## config.mk

```make
export PLATFORM = asap7
export DESIGN_NAME = bram_loader
export DESIGN_NICKNAME = d
export VERILOG_FILES = /design/src/rtl/bram_pkg.sv /design/src/rtl/bram_loader.sv
export SDC_FILE = /design/constraint.sdc
export NUM_CORES = 1
export LEC_CHECK = 0
export ABC_AREA = 1
export BUFFER_PORTS_ARGS = -buffer_cell BUFx2_ASAP7_75t_R
export CORE_AREA = 1 1 38 38.2
export CORNER = BC
export DETAILED_ROUTE_END_ITERATION = 7
export DIE_AREA = 0 0 39 39.2
export SLEW_MARGIN = 25
export SYNTH_ARGS = -nofsm -noshare
export SYNTH_HDL_FRONTEND = slang
export SYNTH_SLANG_ARGS = --single-unit
export TNS_END_PERCENT = 10
```

## constraint.sdc

```tcl
# times in ps, capacitances in fF
create_clock -name clk -period 220 [get_ports clk]
set_input_delay 33 -clock clk [delete_from_list [all_inputs] [get_ports clk]]
set_output_delay 33 -clock clk [all_outputs]
set_load 5 [all_outputs]
```

## src/rtl/bram_pkg.sv

```systemverilog
// Shared FSM encoding and default geometry for the bram_loader block.
package bram_pkg;

  localparam int DEF_VAR_WIDTH  = 32;
  localparam int DEF_ADD_WIDTH  = 10;
  localparam int DEF_PIPE_WIDTH = 16;

  typedef enum logic [2:0] {
    IDLE,
    LOAD,
    DRAIN,
    FETCH,
    WAIT,
    DONE
  } state_t;

endpackage

```

## src/rtl/bram_loader.sv

```systemverilog
// Streams words into a line-organised ram and optionally reads back whole lines.
// The line read-back path is built only when BRAM_LOADER_FETCH_EN is defined.
module bram_loader
  import bram_pkg::*;
#(
  parameter int varWIDTH   = DEF_VAR_WIDTH,
  parameter int ADD_WIDTH  = DEF_ADD_WIDTH,
  parameter int PIPE_WIDTH = DEF_PIPE_WIDTH,
  localparam int LW        = ADD_WIDTH - $clog2(PIPE_WIDTH)
) (
  input  logic                           clk,
  input  logic                           rst_n,
  input  logic                           start,
  input  logic [ADD_WIDTH-1:0]           base_add,
  input  logic [ADD_WIDTH:0]             count,
  input  logic                           in_valid,
  input  logic [varWIDTH-1:0]            in_data,
  output logic                           in_ready,
  output logic                           busy,
  output logic                           done,
  input  logic                           fetch_req,
  input  logic [LW-1:0]                  fetch_line,
  output logic                           line_valid,
  output logic [varWIDTH*PIPE_WIDTH-1:0] line_data,
  output logic [ADD_WIDTH-1:0]           ram_add,
  output logic [varWIDTH-1:0]            ram_data_in,
  output logic                           ram_cs,
  output logic                           ram_we,
  output logic                           ram_oe,
  input  logic [varWIDTH*PIPE_WIDTH-1:0] ram_data_out
);

  // Word stream: a word transfers on a rising edge where in_valid and in_ready
  // are both high; in_data is don't-care otherwise and in_valid never waits on in_ready.

  state_t                 state, state_n;
  logic [ADD_WIDTH-1:0]   ptr, ptr_n;
  logic [ADD_WIDTH:0]     remaining, remaining_n;
  logic [ADD_WIDTH-1:0]   ram_add_n;
  logic [varWIDTH-1:0]    ram_data_in_n;
  logic                   ram_cs_n, ram_we_n, ram_oe_n;
  logic                   done_n, busy_n;

`ifdef BRAM_LOADER_FETCH_EN
  logic                            wait_cnt, wait_cnt_n;
  logic                            line_valid_n;
  logic [varWIDTH*PIPE_WIDTH-1:0]  line_data_n;
`endif

  assign in_ready = (state == LOAD) && (remaining != '0);

  always_comb begin
    state_n       = state;
    ptr_n         = ptr;
    remaining_n   = remaining;
    ram_add_n     = ram_add;
    ram_data_in_n = ram_data_in;
    ram_cs_n      = 1'b0;
    ram_we_n      = 1'b0;
    ram_oe_n      = 1'b0;
`ifdef BRAM_LOADER_FETCH_EN
    wait_cnt_n    = wait_cnt;
    line_valid_n  = 1'b0;
    line_data_n   = line_data;
`endif
    case (state)
      IDLE: begin
        if (start) begin
          if (count != '0) begin
            ptr_n       = base_add;
            remaining_n = count;
            state_n     = LOAD;
          end else begin
            state_n = DONE;
          end
        end
`ifdef BRAM_LOADER_FETCH_EN
        else if (fetch_req) begin
          ram_cs_n  = 1'b1;
          ram_oe_n  = 1'b1;
          ram_add_n = ADD_WIDTH'(fetch_line) << $clog2(PIPE_WIDTH);
          state_n   = FETCH;
        end
`endif
      end
      LOAD: begin
        if (in_valid && in_ready) begin
          ram_cs_n      = 1'b1;
          ram_we_n      = 1'b1;
          ram_add_n     = ptr;
          ram_data_in_n = in_data;
          ptr_n         = ptr + ADD_WIDTH'(1);
          remaining_n   = remaining - (ADD_WIDTH+1)'(1);
          if (remaining == (ADD_WIDTH+1)'(1)) state_n = DRAIN;
        end
      end
      DRAIN: state_n = DONE;
`ifdef BRAM_LOADER_FETCH_EN
      FETCH: begin
        wait_cnt_n = 1'b0;
        state_n    = WAIT;
      end
      // Two WAIT cycles cover a ram with a registered output stage.
      WAIT: begin
        if (wait_cnt) begin
          line_data_n  = ram_data_out;
          line_valid_n = 1'b1;
          state_n      = DONE;
        end else begin
          wait_cnt_n = 1'b1;
        end
      end
`endif
      DONE:    state_n = IDLE;
      default: state_n = IDLE;
    endcase
    done_n = (state_n == DONE);
    busy_n = (state_n != IDLE) && (state_n != DONE);
  end

  always_ff @(posedge clk or negedge rst_n) begin
    if (!rst_n) begin
      state       <= IDLE;
      ptr         <= '0;
      remaining   <= '0;
      ram_add     <= '0;
      ram_data_in <= '0;
      ram_cs      <= 1'b0;
      ram_we      <= 1'b0;
      ram_oe      <= 1'b0;
      done        <= 1'b0;
      busy        <= 1'b0;
    end else begin
      state       <= state_n;
      ptr         <= ptr_n;
      remaining   <= remaining_n;
      ram_add     <= ram_add_n;
      ram_data_in <= ram_data_in_n;
      ram_cs      <= ram_cs_n;
      ram_we      <= ram_we_n;
      ram_oe      <= ram_oe_n;
      done        <= done_n;
      busy        <= busy_n;
    end
  end

`ifdef BRAM_LOADER_FETCH_EN
  always_ff @(posedge clk or negedge rst_n) begin
    if (!rst_n) begin
      wait_cnt   <= 1'b0;
      line_valid <= 1'b0;
      line_data  <= '0;
    end else begin
      wait_cnt   <= wait_cnt_n;
      line_valid <= line_valid_n;
      line_data  <= line_data_n;
    end
  end
`else
  assign line_valid = 1'b0;
  assign line_data  = '0;

  logic unused_fetch;
  assign unused_fetch = ^{fetch_req, fetch_line, ram_data_out};
`endif

endmodule

```

==> results of run 1 <==
## cell families after synthesis
group / after synthesis
other: 2
AOI/OAI and AO/OA: 96
and+or+nand+nor: 124
xor gates and xnor gates: 9
buffers and inverters: 606
DFF: 68
## stage by stage
stage / util [%] / area [um2] / setup TNS (ps) / setup WS [ps] / power [mW]
finish: 7.606 / 103.9 / 0 / 8.454 / 3.347
global route: 7.606 / 103.9 / -7.313 / -2.229 / 3.515
CTS: 7.561 / 103.3 / -0.9797 / -0.9797 / 3.364
detailed placement: 7.186 / 98.18 / 0 / 13.43 / 2.867
global placement: 7.186 / 98.18 / 0 / 13.88 / 2.861
floorplan: - / 115.9 / 0 / 14.11 / 2.612
## per-layer routing
metal  part of all wire, %  wire length [um]  vias to the layer above  GRT usage, %
M1                       -                 -                     2138             -
M2                      33               960                     2808         3.978
M3                      38              1092                      754         3.422
M4                      18               536                      331         2.239
M5                      11               320                        4         1.478
M6                       0                 0                        0             0
M7                       0                 0                        -             0
## registers in the layout, summed over array words and instances (netlist names)
| signal | count |
|---|---|
| ram_data_in | 32 |
| remaining | 11 |
| ptr | 10 |
| ram_add | 10 |
| state | 2 |
| busy | 1 |
| done | 1 |
| ram_we | 1 |
## cell type report
| class | count | share of cell area, % |
|---|---|---|
| flip-flops and latches | 68 | 24.81 |
| tie cells | 582 | 24.50 |
| multi-input cells | 229 | 21.44 |
| repair buffers | 185 | 14.45 |
| well taps | 343 | 9.625 |
| inverters | 70 | 2.947 |
| clock buffers | 10 | 1.684 |
| clock inverters | 6 | 0.5472 |
## placed cells by master, fill, tap and decap left out, types with 4 or more instances in the layout
cell type and count:
OAI21x1 9, NOR3x1 4, AND3x1 5, NAND3x1 5, NAND2x1 18, AOI21x1 7
TIELOx1 514, BUFx3 31, BUFx8 10, INVx1 70, DFFASRHQNx1 68, AO21x1 73
BUFx6f 12, NOR2x1 69, TIEHIx1 68, AND2x2 14, AND4x1 4, BUFx2 139
XOR2x2 7
## path summary, 6_finish.rpt
kind,to,slack [ps],cells after the start
setup / recovery,in_ready,8,5
hold / removal,ram_data_in[13],8,3
setup reg to reg,ptr[8],9,9
hold reg to reg,ram_add[4],48,2
max in group asynchronous,ram_data_in[19],174,3
min in group asynchronous,ram_data_in[13],13,3
## report_power, final
part	switching (mW)	leakage [nW]	total [mW]	internal (mW)
Combinational	1.28	27.0	2.04	0.760
Sequential	0.140	7.80	0.854	0.714
Clock	0.233	1.96	0.457	0.224
## worst max-delay path, stage by stage, from the launching register on
cell and delay [ps]:
DFFASRHQNx1 44, AND4x2 29, NAND2x1 9, OAI21x1 20, INVx1 9, BUFx3 18
## what timing repair did
| item | 4_1_cts | 5_1_grt |
|---|---|---|
| cloned | 0 | 1 |
| pin swaps | 1 | 4 |
| hold endpoints to repair | 42 | 0 |
| resized for setup | 1 | 8 |
| setup buffers | 2 | 2 |
| setup endpoints to repair | 1 | 20 |
| hold buffers | 37 | 0 |
==> metrics.md, run 1 <==
| Metric | Value |
|---|---|
| Most numerous cell in the Yosys netlist | BUFx2 |
| Dpl cells | 1436 |
| Most common library cells after synthesis | 528 x BUFx2, 73 x AO21x1, 70 x INVx1, 69 x NOR2x1, 68 x DFFASRHQNx1 |
| Total number of vias | 6035 |
| Worst IR Drop VDD | 0.005331 V |
| Core Region | 1366 um2 |
| Critical path fanouts, max | 4 |
| Clock Path Buffers | 2 |
| CTS tree | built |
| Critical path type | flip-flop to primary output |
| DR DRC count | 0 |
| Simple-Gate Fraction of Synth Area | 12.89% |
| Synth async-reset ratio | 100.0% |
| Fin Hold WS | 7.933 ps |
| Netlist Area Pre-Place | 90.50 um2 |
| Chip width | 39 um |
| Rel. slew slack | 74.56% |
| Outcome | finished clean |
| Xor-xnor portion of the synthesized cell area | 1.595% |
| Ant diodes | 0 |
| Vias in the first global route | 6199 |
| Static Leakage | 36.73 nW |
| Grt ovf | 0 |
| RSZ-0062 raised after global routing | true |
| Register area share after synthesis | 28.48% |
| Fill count | 5025 |
| Arr. time, crit path | 179 ps |
| Yosys top cell area share | 42.53% |
| Prevailing post-synth register cell | DFFASRHQNx1 |
| Largest net degree at the start of global routing | 26 |
| Hold wc startpoint | in_data[13] |
| Max cap viols | 0 |
| Worst setup path start | remaining[1] |
| Compound-cell area share of the yosys netlist | 10.12% |
| Hpwl dp | 2530 um |
| Cts bufs inserted | 9 |
| Period utilization | 96.16% |
| Cell Pwr Density | 32210 nW/um2 |
| F_max | 4727 MHz |
| Clock slew at reported path FFs | 15 ps |
| Slew Limit Fails | 0 |
| TritonRoute pass-1 iters | 4 |
| Routed wire length | 2909 um |
| Unique masters post-synth | 27 |
| Mapped Avg Cell Area | 0.1000 um2 |
| Vias per cell | 4.042 |
| CTS sink count | 68 |
| Min Clock Period, post-route | 211.5 ps |
| RD Place Congestion | 0.5132 |
| Layout Skew | 4.855 ps |
| Final cell count without fillers | 1493 |
| Initial DRC count | 64 |
| Worst reg2reg startpoint | remaining[1] |
| Post-synthesis adder-cell area fraction | 0% |
| Reg area | 25.78 um2 |
| Post-synth top area cell | BUFx2 |
| Fin nets | 1721 |
| Skew-Pair Late Insertion Delay | 49 ps |
| Synth warnings | 1 |
| Root Driver | BUFx8 |
| Top cells by area, synth | BUFx2 43%, DFFASRHQNx1 28%, AO21x1 7.1% |
| # rows | 137 |
| Main combinational cell family by area after synthesis | buffers and inverters |
| Hold Path Class | primary input to flip-flop |
| Ratio of cells with drive above 1 in the final layout | 19.91% |
| Die area | 1529 um2 |
| GRT Util Overall | 2.198% |
| Final setup violation count | 0 |
| Area of the multi-input gates | 22.28 um2 |
| ANT nets after route | 0 |
| Synthesis-stage register bit count | 68 |
| CP Data Required Time | 187 ps |
| Crit start category | flip-flop |
| # H-tree levels | 3 |
| I/O pin count | 1137 |
| Cell count after synthesis | 905 |
| Starting Density | 6.624% |
| Least-Margin Pin Slew | 81.41 ps |
| Routed length per instance | 1.948 um |
| Die height | 39.20 um |
| Final hold vios | 0 |
| First-pass GRT wire length | 3754 um |
| CP endpoint kind | primary output |
| IO Port Bufs | 103 |
| Area Growth Syn to Fin | 14.82% |
(Power assumes the default switching activity.)
==> inputs of run 2 (changes only) <==
- ABC_AREA: 1 -> 0
- CORE_AREA: 1 1 38 38.2 -> 1 1 37.4 37.6
- DIE_AREA: 0 0 39 39.2 -> 0 0 38.4 38.6
- SETUP_SLACK_MARGIN: default -> 10.0
==> metrics.md, run 2 <==
| Metric | Value |
|---|---|
| Outcome | finished clean (unchanged) |
| Crit start category | flip-flop (unchanged) |
| Min Clock Period, post-route | 213.1 ps (was 211.5 ps) |
| CTS sink count | 68 (unchanged) |
| Total number of vias | 6166 (was 6035) |
| Final cell count without fillers | 1460 (was 1493) |
| ANT nets after route | 0 (unchanged) |
| Cell count after synthesis | 864 (was 905) |
| Fill count | 4865 (was 5025) |
| Reg2reg end | remaining[6] (was ptr[8]) |
| Hold Path Class | primary input to async pin (was primary input to flip-flop) |
| Vias per cell | 4.223 (was 4.042) |
| Synthesis-stage register bit count | 68 (unchanged) |
| CTS tree | built (unchanged) |
| Routed length per instance | 1.977 um (was 1.948 um) |
| Register area share after synthesis | 29.48% (was 28.48%) |
| Ratio of cells with drive above 1 in the final layout | 22.19% (was 19.91%) |
| R2r worst-path depth | 7 (was 9) |
| Slew Limit Fails | 0 (unchanged) |
| Critical path type | flip-flop to primary output (unchanged) |
| Most common library cells after synthesis | 531 x BUFx2, 68 x DFFASRHQNx1, 65 x INVx1, 47 x AO21x1, 42 x AND3x1 (was 528 x BUFx2, 73 x AO21x1, 70 x INVx1, 69 x NOR2x1, 68 x DFFASRHQNx1) |
| Max reg flops | 32 (unchanged) |
| Critical path fanouts, max | 2 (was 4) |
| Die area | 1482 um2 (was 1529 um2) |
| Netlist Area Pre-Place | 87.45 um2 (was 90.50 um2) |
| Yosys top cell area share | 44.26% (was 42.53%) |
| GRT Util Overall | 2.218% (was 2.198%) |
| Area of the multi-input gates | 19.65 um2 (was 22.28 um2) |
| Prevailing post-synth register cell | DFFASRHQNx1 (unchanged) |
| Largest net degree at the start of global routing | 34 (was 26) |
| Routed wire length | 2886 um (was 2909 um) |
| Worst setup path start | remaining[7] (was remaining[1]) |
| F_max | 4692 MHz (was 4727 MHz) |
| Setup crit end | in_ready (unchanged) |
| Fin nets | 1693 (was 1721) |
| Worst reg2reg startpoint | state[1] (was remaining[1]) |
| Mapped Avg Cell Area | 0.1012 um2 (was 0.1000 um2) |
| DR DRC count | 0 (unchanged) |
| Reg area | 25.78 um2 (unchanged) |
| Clock slew at reported path FFs | 15 ps (about the same) |
| Most frequent cells in the layout | 514 x TIELOx1, 150 x BUFx2, 68 x DFFASRHQNx1, 68 x TIEHIx1, 64 x INVx1 (was 514 x TIELOx1, 139 x BUFx2, 73 x AO21x1, 70 x INVx1, 69 x NOR2x1) |
| Vias in the first global route | 6306 (was 6199) |
| Reg2Reg Setup Slack | 11 ps (was 9 ps) |
| Ant diodes | 0 (unchanged) |
| Static Leakage | 39.11 nW (was 36.73 nW) |
| Starting Density | 6.602% (was 6.624%) |
| Hpwl dp | 2335 um (was 2530 um) |
| RD Place Congestion | 0.5067 (was 0.5132) |
| Final hold vios | 0 (unchanged) |
| Dpl cells | 1383 (was 1436) |
| Biggest register | ram_data_in (unchanged) |
| Most numerous cell in the Yosys netlist | BUFx2 (unchanged) |
| Max cap viols | 0 (unchanged) |
| Chip width | 38.40 um (was 39 um) |
| CP endpoint kind | primary output (unchanged) |
| Least-Margin Pin Slew | 153.7 ps (was 81.41 ps) |
| First-pass GRT wire length | 3723 um (was 3754 um) |
| Fin Hold WS | 5.091 ps (was 7.933 ps) |
| IO Port Bufs | 103 (unchanged) |
| Skew-Pair Late Insertion Delay | 48 ps (was 49 ps) |
| Rel. slew slack | 51.98% (was 74.56%) |
| TritonRoute pass-1 iters | 4 (unchanged) |
| # rows | 135 (was 137) |
| Root Driver | BUFx8 (unchanged) |
| Most common cell after layout, fill and taps aside | TIELOx1 (unchanged) |
| Top cells by area, synth | BUFx2 44%, DFFASRHQNx1 29%, AO21x1 4.7% (was BUFx2 43%, DFFASRHQNx1 28%, AO21x1 7.1%) |
| Arr. time, crit path | 180 ps (was 179 ps) |
| Die height | 38.60 um (was 39.20 um) |
| Area Growth Syn to Fin | 16.54% (was 14.82%) |
| Clock Path Buffers | 2 (unchanged) |
| Core Region | 1325 um2 (was 1366 um2) |
| CP Data Required Time | 187 ps (about the same) |
| Post-synth top area cell | BUFx2 (unchanged) |
| Period utilization | 96.88% (was 96.16%) |
| Worst IR Drop VDD | 0.004216 V (was 0.005331 V) |
| # H-tree levels | 3 (unchanged) |
| Top Registers | ram_data_in (32), remaining (11) (unchanged) |
| Synth warnings | 1 (unchanged) |
| Final setup violation count | 0 (unchanged) |
| Layout Skew | 3.961 ps (was 4.855 ps) |
| Initial DRC count | 80 (was 64) |
| RSZ-0062 raised after global routing | true (unchanged) |
| Cell Pwr Density | 19980 nW/um2 (was 32210 nW/um2) |
| Unique masters post-synth | 34 (was 27) |
| Synth async-reset ratio | 100.0% (unchanged) |
| Grt ovf | 0 (unchanged) |
| I/O pin count | 1137 (unchanged) |
| Cts bufs inserted | 9 (unchanged) |
-- run 2: changes by cell type after synthesis, moves of 5 or more --
cell,delta
AOI22x1,+5
NOR2x1,-66
OR3x1,+6
AND2x2,-9
BUFx3,-5
NAND3x1,-5
OA21x2,+14
AO22x1,+6
AND3x1,+36
XOR2x2,-7
AO21x1,-26
INVx1,-5
-- run 2: report_power, final --
part | switching (mW) | internal [mW] | leakage, nW
Combinational | 0.676 | 0.277 | 29.1
Sequential | 0.0698 | 0.550 | 8.04
Clock | 0.239 | 0.224 | 1.96
-- run 2: cell type report --
cell class | instances | area share [%]
clock buffer | 10 | 1.717
sequential | 68 | 25.29
multi-input combinational | 193 | 19.28
clock inverter | 6 | 0.7582
tie | 582 | 24.98
timing repair buffer | 197 | 15.39
inverter | 66 | 2.904
tap | 338 | 9.671
-- run 2: worst min path at each step --
| stage | from | to | slack [ps] |
|---|---|---|---|
| after global placement | remaining[7] | remaining[7] | 39 |
| after global routing | base_add[5] | ptr[5] | 4 |
| final | rst_n | remaining[5] | 5 |
| after CTS | base_add[5] | ptr[5] | 0.3 |
| after floorplan | rst_n | busy | 16 |
| after detailed placement | remaining[7] | remaining[7] | 38 |
-- run 2: repair_timing --
action / 4_1_cts / 5_1_grt
pin swaps: 3 / 20
setup buffers: 8 / 3
endpoints found under the hold margin: 47 / 0
resized for setup: 13 / 5
setup endpoints to repair: 53 / 24
hold buffers: 48 / 0
cloned: 0 / 2
-- run 2: cells by family after synthesis --
kind of cell / share of synthesized area, %
buffers and inverters: 48.18
AOI/OAI and AO/OA: 12.59
and+or+nand+nor: 9.653
DFF: 29.48
other: 0.1000
-- run 2: per-stage QoR --
stage / utilization (%) / cell area, um2 / setup WS, ps / power (mW) / TNS [ps]
3_5_place_dp: 7.112 / 94.22 / -1.389 / 1.543 / -1.389
2_1_floorplan: - / 112.8 / 15.59 / 1.552 / 0
6_report: 7.694 / 101.9 / 6.860 / 2.036 / 0
4_1_cts: 7.646 / 101.3 / -7.261 / 2.067 / -7.261
5_1_grt: 7.694 / 101.9 / -7.706 / 2.146 / -7.706
3_3_place_gp: 7.112 / 94.22 / -0.1582 / 1.539 / -0.1582
-- run 2: critical path, stage by stage (launching register included) --
cell and delay [ps]:
DFFASRHQNx1 45, AND4x2 33, NAND3x2 10, BUFx6f 15
AND2x4 13, BUFx6f 13
-- run 2: layer usage --
layer	routed length, um	up-vias	part of all wire [%]	global-route usage [%]
M2	971	2933	34	4.186
M1	-	2131	-	-
M7	0	-	0	0
M3	1140	785	40	3.517
M6	0	0	0	0
M5	316	0	11	1.575
M4	459	317	16	1.910
